[src/rtl/muldiv_ctrl_pkg.sv]
// rtl/muldiv_ctrl_pkg.sv - shared opcodes, states and sign helpers for the HI/LO sequencer
package muldiv_ctrl_pkg;

    typedef enum logic [1:0] {
        MULDIV_OP_MULT  = 2'b00,
        MULDIV_OP_MULTU = 2'b01,
        MULDIV_OP_DIV   = 2'b10,
        MULDIV_OP_DIVU  = 2'b11
    } muldiv_op_e;

    typedef enum logic [1:0] {
        MULDIV_ST_IDLE = 2'b00,
        MULDIV_ST_MUL  = 2'b01,
        MULDIV_ST_DIV  = 2'b10,
        MULDIV_ST_DONE = 2'b11
    } muldiv_state_e;

    localparam int CNT_W = 5;

    function automatic logic [31:0] neg_if(input logic [31:0] v, input logic neg);
        return neg ? (~v + 32'd1) : v;
    endfunction

    function automatic logic [31:0] abs_if(input logic [31:0] v, input logic is_signed);
        return neg_if(v, is_signed & v[31]);
    endfunction

endpackage

[src/rtl/muldiv_ctrl_div_radix2.sv]
// rtl/muldiv_ctrl_div_radix2.sv - unsigned restoring radix-2 divider, one bit per step
module div_radix2 (
    input  logic        clock_i,
    input  logic        reset_i,
    input  logic        init,
    input  logic        step,
    input  logic [31:0] dividend,
    input  logic [31:0] divisor,
    output logic [31:0] quotient,
    output logic [31:0] remainder
);

    logic [63:0] pr_q;
    logic [31:0] dvsr_q;
    logic [32:0] diff;
    logic [63:0] pr_next;

    // Outputs show the partial remainder after the step taken this cycle,
    // so the caller can register the final result on the last step's edge.
    always_comb begin
        diff    = pr_q[63:31] - {1'b0, dvsr_q};
        pr_next = diff[32] ? {pr_q[62:0], 1'b0}
                           : {diff[31:0], pr_q[30:0], 1'b1};
    end

    assign quotient  = pr_next[31:0];
    assign remainder = pr_next[63:32];

    always_ff @(posedge clock_i) begin
        if (reset_i) begin
            pr_q   <= 64'd0;
            dvsr_q <= 32'd0;
        end else if (init) begin
            pr_q   <= {32'd0, dividend};
            dvsr_q <= divisor;
        end else if (step) begin
            pr_q   <= pr_next;
        end
    end

endmodule

[src/rtl/muldiv_ctrl.sv]
// rtl/muldiv_ctrl.sv - MULT/MULTU/DIV/DIVU sequencer with stall/advance/flush handshake
module muldiv_ctrl
    import muldiv_ctrl_pkg::*;
#(
    parameter int MUL_STAGES = 1,
    parameter int DIV_ITERS  = 32
) (
    input  logic        clock_i,
    input  logic        reset_i,
    input  logic        req_i,
    input  logic [1:0]  op_i,
    input  logic [31:0] rs_i,
    input  logic [31:0] rt_i,
    input  logic        advance_i,
    input  logic        flush_i,
    output logic        stall_o,
    output logic        done_o,
    output logic [31:0] hi_o,
    output logic [31:0] lo_o,
    output logic        busy_o
);

    muldiv_state_e    state_q;
    logic [CNT_W-1:0] cnt_q;
    muldiv_op_e       op_q;
    logic [31:0]      rs_q;
    logic [31:0]      rt_q;
    logic             q_neg_q;
    logic             r_neg_q;
    logic             done_q;
    logic             busy_q;
    logic [31:0]      hi_q;
    logic [31:0]      lo_q;

    logic             div_signed;
    logic             div_init;
    logic             div_step;
    logic [31:0]      div_quot;
    logic [31:0]      div_rem;
    logic [63:0]      mul_a;
    logic [63:0]      mul_b;
    logic [63:0]      product;

    assign stall_o = req_i & ~done_q & ~flush_i;
    assign done_o  = done_q;
    assign busy_o  = busy_q;
    assign hi_o    = hi_q;
    assign lo_o    = lo_q;

    assign div_signed = ~op_i[0];
    assign div_init   = (state_q == MULDIV_ST_IDLE) & req_i & ~flush_i & op_i[1];
    assign div_step   = (state_q == MULDIV_ST_DIV) & req_i & ~flush_i;

    div_radix2 u_div (
        .clock_i   (clock_i),
        .reset_i   (reset_i),
        .init      (div_init),
        .step      (div_step),
        .dividend  (abs_if(rs_i, div_signed)),
        .divisor   (abs_if(rt_i, div_signed)),
        .quotient  (div_quot),
        .remainder (div_rem)
    );

    // Sign-extended 64x64 product truncated to 64 bits is exact for both signednesses.
    always_comb begin
        mul_a   = (op_q == MULDIV_OP_MULT) ? {{32{rs_q[31]}}, rs_q} : {32'd0, rs_q};
        mul_b   = (op_q == MULDIV_OP_MULT) ? {{32{rt_q[31]}}, rt_q} : {32'd0, rt_q};
        product = mul_a * mul_b;
    end

    always_ff @(posedge clock_i) begin
        if (reset_i) begin
            state_q <= MULDIV_ST_IDLE;
            cnt_q   <= '0;
            op_q    <= MULDIV_OP_MULT;
            rs_q    <= 32'd0;
            rt_q    <= 32'd0;
            q_neg_q <= 1'b0;
            r_neg_q <= 1'b0;
            done_q  <= 1'b0;
            busy_q  <= 1'b0;
            hi_q    <= 32'd0;
            lo_q    <= 32'd0;
        end else if (flush_i) begin
            state_q <= MULDIV_ST_IDLE;
            cnt_q   <= '0;
            done_q  <= 1'b0;
            busy_q  <= 1'b0;
        end else begin
            case (state_q)
                MULDIV_ST_IDLE: begin
                    if (req_i) begin
                        op_q    <= muldiv_op_e'(op_i);
                        rs_q    <= rs_i;
                        rt_q    <= rt_i;
                        q_neg_q <= div_signed & (rs_i[31] ^ rt_i[31]);
                        r_neg_q <= div_signed & rs_i[31];
                        busy_q  <= 1'b1;
                        if (!op_i[1]) begin
                            state_q <= MULDIV_ST_MUL;
                            cnt_q   <= CNT_W'(MUL_STAGES - 1);
                        end else begin
                            state_q <= MULDIV_ST_DIV;
                            cnt_q   <= CNT_W'(DIV_ITERS - 1);
                        end
                    end
                end
                MULDIV_ST_MUL: begin
                    if (!req_i) begin
                        state_q <= MULDIV_ST_IDLE;
                        busy_q  <= 1'b0;
                    end else if (cnt_q == '0) begin
                        {hi_q, lo_q} <= product;
                        done_q  <= 1'b1;
                        busy_q  <= 1'b0;
                        state_q <= MULDIV_ST_DONE;
                    end else begin
                        cnt_q <= cnt_q - 1'b1;
                    end
                end
                MULDIV_ST_DIV: begin
                    if (!req_i) begin
                        state_q <= MULDIV_ST_IDLE;
                        busy_q  <= 1'b0;
                    end else if (cnt_q == '0) begin
                        lo_q    <= neg_if(div_quot, q_neg_q);
                        hi_q    <= neg_if(div_rem, r_neg_q);
                        done_q  <= 1'b1;
                        busy_q  <= 1'b0;
                        state_q <= MULDIV_ST_DONE;
                    end else begin
                        cnt_q <= cnt_q - 1'b1;
                    end
                end
                MULDIV_ST_DONE: begin
                    if (advance_i || !req_i) begin
                        state_q <= MULDIV_ST_IDLE;
                        done_q  <= 1'b0;
                    end
                end
                default: begin
                    state_q <= MULDIV_ST_IDLE;
                    done_q  <= 1'b0;
                    busy_q  <= 1'b0;
                end
            endcase
        end
    end

endmodule

[config.mk]
export PLATFORM = ihp-sg13g2
export DESIGN_NAME = muldiv_ctrl
export DESIGN_NICKNAME = d
export VERILOG_FILES = /design/src/rtl/muldiv_ctrl_pkg.sv /design/src/rtl/muldiv_ctrl_div_radix2.sv /design/src/rtl/muldiv_ctrl.sv
export SDC_FILE = /design/constraint.sdc
export NUM_CORES = 2
export LEC_CHECK = 0
export ABC_AREA = 1
export BUFFER_PORTS_ARGS = -buffer_cell sg13g2_buf_2
export CORE_AREA = 20 20 474 477
export CTS_CLUSTER_DIAMETER = 80
export DETAILED_ROUTE_END_ITERATION = 7
export DIE_AREA = 0 0 494 497
export GPL_TIMING_DRIVEN = 0
export PLACE_DENSITY = 0.77
export SLEW_MARGIN = 15
export SYNTH_ARGS = -nofsm -noshare
export SYNTH_HDL_FRONTEND = slang
export SYNTH_SLANG_ARGS = --single-unit
[constraint.sdc]
create_clock -name clock_i -period 10.6 [get_ports clock_i]
set_input_delay 0 -clock clock_i [delete_from_list [all_inputs] [get_ports clock_i]]
set_output_delay 0 -clock clock_i [all_outputs]
set_load 0.01 [all_outputs]
[ihp-sg13g2_excerpts/config.mk]
# From ihp-sg13g2/config.mk (excerpt)
# A value set with ?= is a default, which the design's own settings replace.
export DONT_USE_CELLS += \
sg13g2_lgcp_1 \
sg13g2_sighold \
sg13g2_slgcp_1 \
sg13g2_dfrbp_2
export IO_PLACER_V ?= Metal2
export IO_PLACER_H ?= Metal3
export MIN_ROUTING_LAYER    ?= Metal2
export MAX_ROUTING_LAYER    ?= Metal5
[ihp-sg13g2_excerpts/tech.lef]
# From ihp-sg13g2/lef/sg13g2_tech.lef (excerpt)
LAYER Metal2
  TYPE ROUTING ;
  DIRECTION VERTICAL ;
  PITCH 0.48 ;
  WIDTH 0.20 ;
END Metal2
LAYER Metal3
  TYPE ROUTING ;
  DIRECTION HORIZONTAL ;
  PITCH 0.42 ;
  WIDTH 0.20 ;
END Metal3
LAYER Metal4
  TYPE ROUTING ;
  DIRECTION VERTICAL ;
  PITCH 0.48 ;
  WIDTH 0.20 ;
END Metal4
LAYER Metal5
  TYPE ROUTING ;
  DIRECTION HORIZONTAL ;
  PITCH 0.42 ;
  WIDTH 0.20 ;
END Metal5
# From ihp-sg13g2/lef/sg13g2_stdcell.lef (excerpt)
SITE CoreSite
  CLASS CORE ;
  SIZE 0.48 BY 3.78 ;
END CoreSite
[ihp-sg13g2_excerpts/setRC.tcl]
# From ihp-sg13g2/setRC.tcl (excerpt)
# Resistance in kohm and capacitance in pF, per um of wire. Final timing uses extracted values instead.
set_layer_rc -layer Metal2 -resistance 2.53519E-03 -capacitance 1.69121E-04
set_layer_rc -layer Metal3 -resistance 1.54329E-03 -capacitance 1.82832E-04
set_layer_rc -layer Metal4 -resistance 6.31424E-04 -capacitance 1.66454E-04
set_layer_rc -layer Metal5 -resistance 6.84051E-04 -capacitance 8.57431E-05
set_wire_rc -signal -resistance 2.07259E-03 -capacitance 1.73072E-04
set_wire_rc -clock -resistance 2.48603E-03 -capacitance 1.44812E-04
[ihp-sg13g2_excerpts/cells.lib]
/* An excerpt, not the whole library; the values are those that the flow read. Cells: for some kinds
   of gate, the type with the most instances after synthesis. It also covers part of the worst setup
   path after layout. Some of that path's arcs have their delay table, with only the index points
   near the path's slews and loads. The other tables are samples, cut to their first index points.
   Other cells, attributes and tables are omitted. */
/* ihp-sg13g2/lib/sg13g2_stdcell_typ_1p20V_25C.lib */
library (sg13g2_stdcell_typ_1p20V_25C) {
  delay_model : table_lookup;
  capacitive_load_unit (1,pf);
  leakage_power_unit : "1pW";
  time_unit : "1ns";
  voltage_unit : "1V";
  input_threshold_pct_fall : 50;
  input_threshold_pct_rise : 50;
  nom_temperature : 25;
  nom_voltage : 1.2;
  output_threshold_pct_fall : 50;
  output_threshold_pct_rise : 50;
  slew_lower_threshold_pct_fall : 20;
  slew_lower_threshold_pct_rise : 20;
  slew_upper_threshold_pct_fall : 80;
  slew_upper_threshold_pct_rise : 80;
  operating_conditions (sg13g2_stdcell_typ_1p20V_25C) {
    process : 1;
    temperature : 25;
    voltage : 1.2;
  }
  power_lut_template (POWER_7x7ds1) {
    variable_1 : input_transition_time;
    variable_2 : total_output_net_capacitance;
  }
  lu_table_template (TIMING_DELAY_7x7ds1) {
    variable_1 : input_net_transition;
    variable_2 : total_output_net_capacitance;
  }
  cell (sg13g2_a21oi_1) {
    area : 9.072;
    cell_leakage_power : 114.477;
    pin (Y) {
      direction : "output";
      function : "!((A1*A2)+B1)";
      timing () {
        related_pin : "A1";
        timing_sense : negative_unate;
        timing_type : combinational;
        cell_rise (TIMING_DELAY_7x7ds1) {
          index_1 ("0.174, 0.3294");
          index_2 ("0.001, 0.0234");
          values ( \
            "0.0867366, 0.238452", \
            "0.104241, 0.286579" \
          );
        }
      }
    }
    pin (A1) {
      direction : "input";
      capacitance : 0.00301392;
    }
    pin (A2) {
      direction : "input";
      capacitance : 0.00304949;
    }
    pin (B1) {
      direction : "input";
      capacitance : 0.00287829;
    }
  }
  cell (sg13g2_buf_8) {
    area : 23.5872;
    pin (X) {
      direction : "output";
      function : "A";
      timing () {
        related_pin : "A";
        timing_sense : positive_unate;
        timing_type : combinational;
        cell_fall (TIMING_DELAY_7x7ds1) {
          index_1 ("0.0186, 0.0966");
          index_2 ("0.001, 0.1872");
          values ( \
            "0.0630408, 0.128584", \
            "0.100198, 0.166951" \
          );
        }
      }
    }
    pin (A) {
      direction : "input";
      capacitance : 0.00856578;
    }
  }
  cell (sg13g2_dfrbpq_1) {
    area : 48.9888;
    pin (Q) {
      direction : "output";
      function : "IQ";
      timing () {
        related_pin : "CLK";
        timing_sense : non_unate;
        timing_type : rising_edge;
        cell_rise (TIMING_DELAY_7x7ds1) {
          index_1 ("0.0186, 0.0966");
          index_2 ("0.001, 0.0234");
          values ( \
            "0.156312, 0.221556", \
            "0.193883, 0.259702" \
          );
        }
      }
    }
    pin (CLK) {
      direction : "input";
      capacitance : 0.00276968;
    }
    pin (D) {
      direction : "input";
      capacitance : 0.00141962;
    }
    pin (RESET_B) {
      direction : "input";
      capacitance : 0.00508666;
    }
    ff (IQ,IQN) {
      clear : "RESET_B'";
      clocked_on : "CLK";
      next_state : "D";
    }
  }
  cell (sg13g2_inv_1) {
    area : 5.4432;
    cell_leakage_power : 63.0032;
    pin (Y) {
      direction : "output";
      function : "!(A)";
    }
    pin (A) {
      direction : "input";
      capacitance : 0.00286745;
    }
  }
  cell (sg13g2_inv_4) {
    area : 10.8864;
    pin (Y) {
      direction : "output";
      function : "!(A)";
      timing () {
        related_pin : "A";
        timing_sense : negative_unate;
        timing_type : combinational;
        cell_rise (TIMING_DELAY_7x7ds1) {
          index_1 ("0.0186, 0.0966");
          index_2 ("0.001, 0.0936");
          values ( \
            "0.01671, 0.0844096", \
            "0.031066, 0.126824" \
          );
        }
      }
    }
    pin (A) {
      direction : "input";
      capacitance : 0.0112211;
    }
  }
  cell (sg13g2_nand2_1) {
    area : 7.2576;
    cell_leakage_power : 81.2456;
    pin (Y) {
      direction : "output";
      function : "!(A*B)";
      internal_power () {
        related_pin : "B";
        rise_power (POWER_7x7ds1) {
          index_1 ("0.0186, 0.0966, 0.174");
          index_2 ("0.001, 0.0234, 0.039");
          values ( \
            "0.00191815, 0.00206323, 0.00203896", \
            "0.00176814, 0.00192937, 0.00193448", \
            "0.00188254, 0.00186873, 0.00190522" \
          );
        }
      }
    }
    pin (A) {
      direction : "input";
      capacitance : 0.00288593;
    }
    pin (B) {
      direction : "input";
      capacitance : 0.00297812;
    }
  }
  cell (sg13g2_nand2_2) {
    area : 10.8864;
    pin (Y) {
      direction : "output";
      function : "!(A*B)";
      timing () {
        related_pin : "A";
        timing_sense : negative_unate;
        timing_type : combinational;
        cell_rise (TIMING_DELAY_7x7ds1) {
          index_1 ("0.0186, 0.0966");
          index_2 ("0.001, 0.0468, 0.078");
          values ( \
            "0.0204448, 0.0866931, 0.130066", \
            "0.0389719, 0.129352, 0.17423" \
          );
        }
      }
    }
    pin (A) {
      direction : "input";
      capacitance : 0.00559162;
    }
    pin (B) {
      direction : "input";
      capacitance : 0.00571313;
    }
  }
  cell (sg13g2_nand2b_1) {
    area : 9.072;
    pin (Y) {
      direction : "output";
      function : "!(!A_N*B)";
      timing () {
        related_pin : "B";
        timing_sense : negative_unate;
        timing_type : combinational;
        cell_rise (TIMING_DELAY_7x7ds1) {
          index_1 ("0.0186, 0.0966");
          index_2 ("0.001, 0.0234");
          values ( \
            "0.0261567, 0.0904872", \
            "0.0523392, 0.133828" \
          );
        }
      }
    }
    pin (A_N) {
      direction : "input";
      capacitance : 0.00224218;
    }
    pin (B) {
      direction : "input";
      capacitance : 0.00302537;
    }
  }
  cell (sg13g2_nor2_1) {
    area : 7.2576;
    cell_leakage_power : 82.9235;
    pin (Y) {
      direction : "output";
      function : "!(A+B)";
    }
    pin (A) {
      direction : "input";
      capacitance : 0.00304068;
    }
    pin (B) {
      direction : "input";
      capacitance : 0.00291906;
    }
  }
  cell (sg13g2_nor3_1) {
    area : 9.072;
    pin (Y) {
      direction : "output";
      function : "!(A+B+C)";
      timing () {
        related_pin : "C";
        timing_sense : negative_unate;
        timing_type : combinational;
        cell_rise (TIMING_DELAY_7x7ds1) {
          index_1 ("0.0186, 0.0966");
          index_2 ("0.001, 0.0234, 0.039");
          values ( \
            "0.05497, 0.255903, 0.392517", \
            "0.079928, 0.28532, 0.42247" \
          );
        }
      }
    }
    pin (A) {
      direction : "input";
      capacitance : 0.00301098;
    }
    pin (B) {
      direction : "input";
      capacitance : 0.00302226;
    }
    pin (C) {
      direction : "input";
      capacitance : 0.00289876;
    }
  }
  cell (sg13g2_xor2_1) {
    area : 14.5152;
    cell_leakage_power : 184.817;
    pin (X) {
      direction : "output";
      function : "(A^B)";
      internal_power () {
        related_pin : "B";
        rise_power (POWER_7x7ds1) {
          index_1 ("0.0186, 0.0966");
          index_2 ("0.001, 0.0234");
          values ( \
            "0.00742155, 0.00698425", \
            "0.00669373, 0.00663575" \
          );
        }
      }
    }
    pin (A) {
      direction : "input";
      capacitance : 0.00574527;
    }
    pin (B) {
      direction : "input";
      capacitance : 0.00513561;
    }
  }
}
# Word level (Yosys, flattened, before mapping)
# Index checks and enable logic that the tools add are counted.
[word_totals]
ff_bits = 237
latch_bits = 0
ramBits = 0
mem_bits_ro = 0
out_inout_bits = 67
n_memories = 0
[op_classes]
n_addsub = 6
n_mul = 1
n_div = 0
magnitude_cmp = 0
n_eq_ne = 13
shift = 0
n_mux = 38
bitwise_logic = 18
n_reduce_logical = 18
[op_table]
columns = ["operator", "count"]
rows = [
  ["32-bit two-way mux", 14],
  ["64-bit two-way mux", 3],
  ["32-bit by 1-bit adder with 32-bit output, second input constant", 4],
  ["32-bit NOT", 4],
  ["32-bit case mux with 2 select lines", 2],
  ["64-bit by 64-bit multiplier with 64-bit output", 1],
  ["33-bit by 32-bit subtractor with 33-bit output", 1],
  ["5-bit two-way mux", 4],
  ["2-bit inequality test, second input constant", 6],
  ["1-bit AND", 10],
  ["2-bit two-way mux", 5],
  ["5-bit case mux with 2 select lines", 1],
  ["3-bit AND reduction", 3],
  ["4-bit AND reduction", 2],
  ["2-bit nonzero test", 4],
  ["1-bit two-way mux", 6],
  ["2-bit by 1-bit inequality test with 1-bit output, second input constant", 3],
  ["2-bit case mux with 3 select lines", 1],
  ["6-bit AND reduction", 1],
  ["2-bit OR reduction", 3],
  ["5-bit zero test", 1],
  ["5-bit by 1-bit subtractor with 5-bit output, second input constant", 1],
  ["2-bit equality test, second input constant", 2],
  ["2-bit zero test", 2],
  ["7 further kinds", 10],
]

# Logic depth before layout (Yosys ltp)
[logic_depth]
ltp_word = 8
depth_mapped = 85

# Cells and area by module
# A second synthesis with hierarchy kept.
[unflattened]
cells_unflattened = 11845
area_unflattened_um2 = 125826.8
[modules_own_cells]
columns = ["mod", "instances", "cells_per_inst", "area_per_inst_um2", "seq_area_each_um2"]
rows = [
  ["muldiv_ctrl", 1, 11002, 113871.2, 6907.4],
  ["div_radix2", 1, 843, 11955.5, 4702.9],
]

# Least setup slack after synthesis
# No wires, ideal clock.
[synth_path]
path_kind = "reg-to-reg"
start = "register rt_q[3]"
end = "register hi_q[29] (netlist: hi_o[29])"
setup_time_ps = 123
t_arrival_ps = 5040
required_ps = 10477
path_slack_ps = 5436
stages_incl_launch_ff = 54
synth_period_minus_slack_ps = 5164
cell_sequence = "dfrbpq_1 buf_8 buf_16 buf_8 buf_4 nand4_1 nand2_2 xnor2_1 nand2_1 buf_8 xor2_1 xor2_1 xor2_1 xor2_1 xor2_1 xor2_1 xor2_1 xor2_1 [... 18 more ...] nand2_2 nand2_2 nand2_2 nand2_2 nand2_2 nand2_2 nand2_1 nand2b_2 buf_8 nand3_1 nand2_2 nand2_2 nand2_2 nand2_2 nand2_2 and2_1 o21ai_1 a21oi_2"
[synth_between]
elab_chain_len = 5
[synth_rtl]
columns = ["element", "line", "rtl"]
rows = [
  ["start: declaration", "muldiv_ctrl.sv:27", "logic [31:0] rt_q;"],
  ["start signal: assignment", "muldiv_ctrl.sv:96", "rt_q <= rt_i;"],
  ["64-bit two-way mux", "muldiv_ctrl.sv:68", "mul_b = (op_q == MULDIV_OP_MULT) ? {{32{rt_q[31]}}, rt_q} : {32'd0, rt_q};"],
  ["64-bit by 64-bit multiplier with 64-bit output", "muldiv_ctrl.sv:69", "product = mul_a * mul_b;"],
  ["32-bit two-way mux", "muldiv_ctrl.sv:113", "end else if (cnt_q == '0) begin"],
  ["32-bit two-way mux", "muldiv_ctrl.sv:110", "if (!req_i) begin"],
  ["32-bit case mux with 2 select lines", "muldiv_ctrl.sv:91", "case (state_q)"],
  ["end signal: assignment", "muldiv_ctrl.sv:114", "{hi_q, lo_q} <= product;"],
  ["end signal: assignment", "muldiv_ctrl.sv:128", "hi_q <= neg_if(div_rem, r_neg_q);"],
  ["end: declaration", "muldiv_ctrl.sv:32", "logic [31:0] hi_q;"],
]
# Every way passes these cells. The select of a mux whose other input is x is not followed.
# A chain may end at the register's enable or synchronous reset.

# Worst setup path after layout
[layout_path]
start = "register op_q[1]"
end = "register hi_q[31] (netlist: hi_o[31])"
[layout_between]
elab_chain_len = 6
elab_cells_between_ends = 7
classes_between = "mul: 1; mux: 5; reduce/logical: 1"
[layout_rtl]
columns = ["element", "line", "rtl"]
rows = [
  ["start: declaration", "muldiv_ctrl.sv:25", "muldiv_op_e op_q;"],
  ["start signal: assignment", "muldiv_ctrl.sv:94", "op_q <= muldiv_op_e'(op_i);"],
  ["2-bit zero test *", "muldiv_ctrl.sv:67, muldiv_ctrl.sv:68", ""],
  ["64-bit two-way mux, on equally long branches", "muldiv_ctrl.sv:67, muldiv_ctrl.sv:68", ""],
  ["64-bit by 64-bit multiplier with 64-bit output *", "muldiv_ctrl.sv:69", ""],
  ["32-bit two-way mux *", "muldiv_ctrl.sv:113", ""],
  ["32-bit two-way mux *", "muldiv_ctrl.sv:110", ""],
  ["32-bit case mux with 2 select lines *", "muldiv_ctrl.sv:91", ""],
]
# Every way passes the cells marked *; elsewhere a longest branch is shown, timed or not. The select of a mux whose other input is x is not followed.

# The excerpt's cells in the synthesized netlist
[synth_cells_by_type]
columns = ["lib_cell", "count", "area_um2"]
rows = [
  ["nand2_1", 1959, 14217.6],
  ["xor2_1", 1381, 20045.5],
  ["inv_1", 1279, 6961.9],
  ["a21oi_1", 1101, 9988.3],
  ["nor2_1", 971, 7047.1],
  ["nand2b_1", 305, 2767.0],
  ["dfrbpq_1", 237, 11610.3],
  ["nand2_2", 201, 2188.2],
  ["buf_8", 102, 2405.9],
  ["nor3_1", 24, 217.7],
  ["inv_4", 11, 119.8],
  ["other types (26)", 4170, 47472.2],
  ["total", 11741, 125041.5],
]

# Slew, load and delay along the final worst setup path
# With extracted wires. A load is pins plus wire; the timer also models wire resistance, so a delay can differ from the table's value at that load.
[layout_launch]
path_kind = "reg-to-reg"
launch_clock_arrival_ns = 0.2596
[layout_path_arcs]
columns = ["lib_cell", "arc", "edge_in_out", "input_wire_delay_ns", "in_slew_ns", "output_load_pF", "arc_delay_ns", "t_out_ns"]
rows = [
  ["dfrbpq_1", "CLK->Q", "rise->rise", 0.0000, 0.0245, 0.0201, 0.2147, 0.4743],
  ["nor2_2", "A->Y", "rise->fall", 0.0006, 0.0892, 0.0134, 0.0694, 0.5443],
  ["buf_8", "A->X", "fall->fall", 0.0002, 0.0440, 0.0945, 0.1033, 0.6478],
  ["inv_4", "A->Y", "fall->rise", 0.0085, 0.0546, 0.0179, 0.0380, 0.6944],
  ["buf_16", "A->X", "rise->rise", 0.0001, 0.0309, 0.0477, 0.0708, 0.7652],
  ["buf_1", "A->X", "rise->rise", 0.0005, 0.0257, 0.0887, 0.2979, 1.0637],
  ["buf_8", "A->X", "rise->rise", 0.0021, 0.3636, 0.0529, 0.1812, 1.2470],
  ["buf_1", "A->X", "rise->rise", 0.0010, 0.0516, 0.0849, 0.2990, 1.5470],
  ["buf_8", "A->X", "rise->rise", 0.0008, 0.3486, 0.0391, 0.1730, 1.7208],
  ["buf_1", "A->X", "rise->rise", 0.0005, 0.0459, 0.0784, 0.2788, 2.0001],
  ["buf_4", "A->X", "rise->rise", 0.0023, 0.3225, 0.0403, 0.2191, 2.2214],
  ["buf_1", "A->X", "rise->rise", 0.0004, 0.0657, 0.0754, 0.2778, 2.4997],
  ["[... 29 more ...]", "-", "-", "-", "-", "-", "-", "-"],
  ["nor2b_1", "B_N->Y", "fall->fall", 0.0000, 0.0302, 0.0046, 0.0725, 6.9945],
  ["nor3_1", "C->Y", "fall->rise", 0.0000, 0.0511, 0.0123, 0.1678, 7.1623],
  ["nand2_2", "B->Y", "rise->fall", 0.0002, 0.1868, 0.0103, 0.0991, 7.2617],
  ["nand2_2", "A->Y", "fall->rise", 0.0001, 0.0591, 0.0071, 0.0405, 7.3022],
  ["nand2_2", "A->Y", "rise->fall", 0.0001, 0.0316, 0.0131, 0.0586, 7.3609],
  ["nand2_2", "A->Y", "fall->rise", 0.0001, 0.0543, 0.0072, 0.0393, 7.4004],
  ["nand2_2", "A->Y", "rise->fall", 0.0000, 0.0311, 0.0130, 0.0583, 7.4587],
  ["nand2_2", "A->Y", "fall->rise", 0.0002, 0.0580, 0.0077, 0.0412, 7.5001],
  ["nand2_1", "A->Y", "rise->fall", 0.0000, 0.0324, 0.0046, 0.0496, 7.5498],
  ["nand2b_1", "B->Y", "fall->rise", 0.0000, 0.0443, 0.0048, 0.0466, 7.5964],
  ["nand3_1", "A->Y", "rise->fall", 0.0000, 0.0378, 0.0320, 0.2399, 7.8363],
  ["a21oi_1", "A1->Y", "fall->rise", 0.0014, 0.2774, 0.0028, 0.1125, 7.9502],
]
[layout_capture]
t_arrival_ns = 7.9502
required_ns = 10.7357
path_slack_ns = 2.7854

==> results.txt <==
----------------------------------------------------
[Finish]
  Number of antenna repair diodes ... 0
  Post-layout utilization of the core ... 0.645
  Final layout net count ... 12.6k
  Count of non-filler cells in the finished layout ... 12.5k
  Share of cells above drive strength 1 ... 0.0659
  Post-Layout Inst Area ... 133,000 um^2
  Area growth from synthesis to layout ... 6.15%

[Placed design]
  Final RePlAce weighted congestion ... 0.580
  Post-DP Area ... 130,000 um^2
  Buffers added on ports ... 109
  Detailed Place HPWL ... 309,000 um
  Minimum setup slack after placement ... 2.79 ns
  Placed cell count ... 12.4k

[Route]
  Via count of the routed design ... 76.9k
  Average wire length per cell after detail routing ... 27.7 um
  DRC ... 0
  Vias per cell ... 6.15
  Drt first pass iters ... 5
  Antenna viol nets, final ... 0
  Overall routed net length ... 346,000 um
  First-iteration detailed-routing DRC count ... 6,052

[Floorplan]
  Die Area ... 246,000 um^2
  Die width ... 494 um
  Core box area ... 206,000 um^2
  Number of tap cells inserted ... 0
  Die Ht ... 497 um
  Num ports ... 138
  Effective utilization at floorplan ... 0.608
  Number of standard-cell rows in the floorplan ... 120

[Run]
  # Max-Cap Violations ... 0

[Worst setup path]
  Category of the worst setup path capture point ... flip-flop
  Master of the slowest instance on the critical path ... xnor2_1
  Count of buffer and inverter cells on the critical path ... 18
  Crit path max fanout ... 8
  Crit path required time ... 10.74 ns
  Worst Path Class, Setup ... flip-flop to flip-flop
  Top cell family by delay on the critical path ... buffers and inverters
  Register-to-Register Path Depth ... 52
  Longest individual stage delay on the worst path ... 0.36 ns
  Capturing point of the worst reg2reg path ... hi_o[31]$_SDFFE_PP0P_
  Dominant cell type by count on the critical path ... xor2_1
  Launching element type of the critical path ... flip-flop
  Worst R2R Setup Slack ... 2.79 ns
  Arrival @ worst endpoint ... 7.95 ns
  Reg2reg start ... op_q[1]$_SDFFE_PP0P_

[Power and ir drop]
  Net Sw Frac ... 0.452
  Net Switching ... 3.04 mW
  Portion of total power attributed to combinational logic ... 0.674
  P per Cell Area ... 50.7 nW/um^2
  Power share of the clock group ... 0.134
  Peak VDD IR ... 4480 uV
  Leakage power of the design ... 5120 nW
  Cell internal power dissipation ... 3.68 mW
  Power, Total ... 6.72 mW
  Sequential group share of total power ... 0.192

[CTS]
  CTS buffer count ... 41
  Clk sink count ... 237
  Number of gates resized after cts ... 0
  Post-CTS Repair Setup Buffers ... 0
  Number of buffers on the longest clock path ... 3
  Number of levels in the clock H-tree ... 3
  CTS tree ... built
  Clock root buffer ... buf_16
  Clock transition at the register clock pins on the worst setup and hold paths after CTS ... 0.03 ns
  Clk Latency, worst-skew pair ... 0.27 ns

[Timing]
  Final hold slack ... 0.0172 ns
  Setup-violating endpoint count in the final report ... 0
  Summed negative setup slack over all endpoints ... 0 ns
  Rel. slew slack ... 0.804
  Clk_skew ... 0.0162 ns
  Min setup slack post-route ... 2.79 ns
  Min Tclk post-route ... 7.81 ns
  Max-fanout violation count ... 0
  Fraction of the cycle the final worst path needs ... 0.737
  Transition at the pin with the smallest max-transition slack ... 0.491 ns
  Final hold viol count ... 0
  Unrepaired setup endpoints after global routing ... false
  Final Max Tran Viols ... 0
  Maximum operating frequency ... 128 MHz

[Yosys]
  Register bit total from synthesis ... 237
  Fraction of the yosys area taken by sequential cells ... 0.0929
  Area share of the leading cell type in the synthesized netlist ... 0.160
  Unique masters post-synth ... 37
  Cell area after synthesis ... 125,000 um^2
  Cell type with the highest aggregate area in the netlist ... xor2_1
  Mean area per synthesized cell ... 10.7 um^2
  Cell types occupying the most area after synthesis ... xor2_1, xnor2_1, nand2_1
  Count of synthesis-stage warnings from yosys ... 1
  Gate Count Post-Synth ... 11.7k

[GRT]
  Aggregate global routing overflow ... 0
  Global-route wire length before repair ... 502,000 um
  GRT Overall Usage ... 0.175
  Pin count of the biggest net entering global routing ... 9
  Via count of the first global-routing pass ... 69.0k
  Antenna violations before repair ... 2

[Min path]
  Endpoint of the worst hold path ... rt_q[22]$_SDFFE_PP0P_
  Number of cells on the worst hold path ... 3
  Min-delay src ... rt_i[22]
  Class of the tightest hold or removal check ... input port to flip-flop

[Run status]
  Status ... completed

----------------------------------------------------
[timing repair]
| item | CTS | global route |
|---|---|---|
| hold endpoints to repair | 40 | 0 |
| endpoints found under the setup margin | 0 | 0 |
| hold buffers | 37 | 0 |
[routing by layer]
metal / routed length (um) / GRT usage / part of all wire
Metal5: 815 / 0.000398 / 0.0024
Metal4: 52500 / 0.0503 / 0.15
Metal3: 132000 / 0.244 / 0.38
Metal2: 161000 / 0.429 / 0.47
[layout make-up]
type,count,area [um^2]
Buffer,641,8030
Sequential cell,237,11600
Tie cell,237,1720
Fill cell,11799,73000
Clock inverter,3,23.6
Inverter,1325,7340
Multi-Input combinational cell,9537,98100
Timing Repair Buffer,477,4000
Clock buffer,44,1950
[cells in the final DEF (no fill, tap or decap), types with 8 or more instances in the layout]
| cell type | instances |
|---|---|
| nand2_1 | 1959 |
| xor2_1 | 1381 |
| xnor2_1 | 1285 |
| inv_1 | 1280 |
| a21oi_1 | 1101 |
| nor2_1 | 971 |
| o21ai_1 | 650 |
| buf_1 | 629 |
| and2_1 | 364 |
| nand3_1 | 348 |
| a21o_1 | 346 |
| nor2b_1 | 334 |
| nand2b_1 | 305 |
| dfrbpq_1 | 237 |
| tiehi | 237 |
| buf_2 | 235 |
| nand2_2 | 201 |
| buf_8 | 104 |
| buf_4 | 94 |
| a22oi_1 | 89 |
| buf_16 | 63 |
| nand3b_1 | 40 |
| nor2_2 | 38 |
| dlygate4sd3_1 | 37 |
| inv_2 | 36 |
| nor3_1 | 24 |
| nand4_1 | 22 |
| or2_1 | 21 |
| a21oi_2 | 16 |
| inv_4 | 12 |
| a221oi_1 | 12 |
| nor2b_2 | 9 |
| nor3_2 | 8 |
[power groups by stage]
stage | clock network (mW) | logic, mW | registers (mW)
after floorplan | 0 | 3.50 | 1.29
after global placement | 0 | 4.27 | 1.30
after detailed placement | 0 | 4.45 | 1.30
after CTS | 0.889 | 4.48 | 1.29
after global routing | 0.923 | 4.94 | 1.29
final | 0.900 | 4.53 | 1.29
[state kept, by name, indices dropped and copies added (netlist names), 5 cells and up]
name          flops
u_div.pr_q       64
u_div.dvsr_q     32
rt_q             32
cnt_q             5
rs_q             32
lo_o             32
hi_o             32
[cells by family (layout without fill, tap and decap cells)]
kind of cell	Yosys count	after routing	share of synthesized area
xor gates and xnor gates	2666	2666	0.309
DFF	237	237	0.0929
muxes	2	2	0.000290
other	1	237	0.0000580
and+or+nand+nor	4653	4653	0.301
buffers and inverters	1966	2490	0.123
AOI/OAI and AO/OA	2216	2216	0.173
[synth_stat cells, drive strengths merged]
library cell  instances
nor2b               343
a21oi              1117
a221oi               12
nand2              2160
nor4                  2
or2                  21
a22oi                89
o21ai               650
dfrbpq              237
nand2b              311
and2                364
inv                1325
buf                 641
a21o                348
nand4                22
xor2               1381
xnor2              1285
and3                  1
nor2               1009
nand3               348
nand3b               40
nor3                 32
tiehi                 1
mux2                  2
[worst reg2reg max path, delay by kind of cell, from the launching register on]
family / cells / stage delay, ns
flip-flops: 1 / 0.21
buffers and inverters: 18 / 3.11
AND/OR/NAND/NOR: 16 / 1.27
AO/OA/AOI/OAI: 5 / 0.71
XOR/XNOR: 13 / 2.38
[worst max path at each step]
stage / endpoint / cells past startpoint / startpoint / slack [ns]
floorplan: hi_o[29]$_SDFFE_PP0P_ / 53 / rt_q[3]$_SDFFE_PP0P_ / 5.44
global placement: hi_o[31]$_SDFFE_PP0P_ / 38 / rs_q[28]$_SDFFE_PP0P_ / 4.13
finish: hi_o[31]$_SDFFE_PP0P_ / 52 / op_q[1]$_SDFFE_PP0P_ / 2.79
global route: hi_o[31]$_SDFFE_PP0P_ / 53 / rt_q[2]$_SDFFE_PP0P_ / 2.14
detailed placement: hi_o[31]$_SDFFE_PP0P_ / 51 / op_q[1]$_SDFFE_PP0P_ / 2.79
CTS: hi_o[31]$_SDFFE_PP0P_ / 51 / op_q[1]$_SDFFE_PP0P_ / 2.78
(Power assumes the default switching activity.)
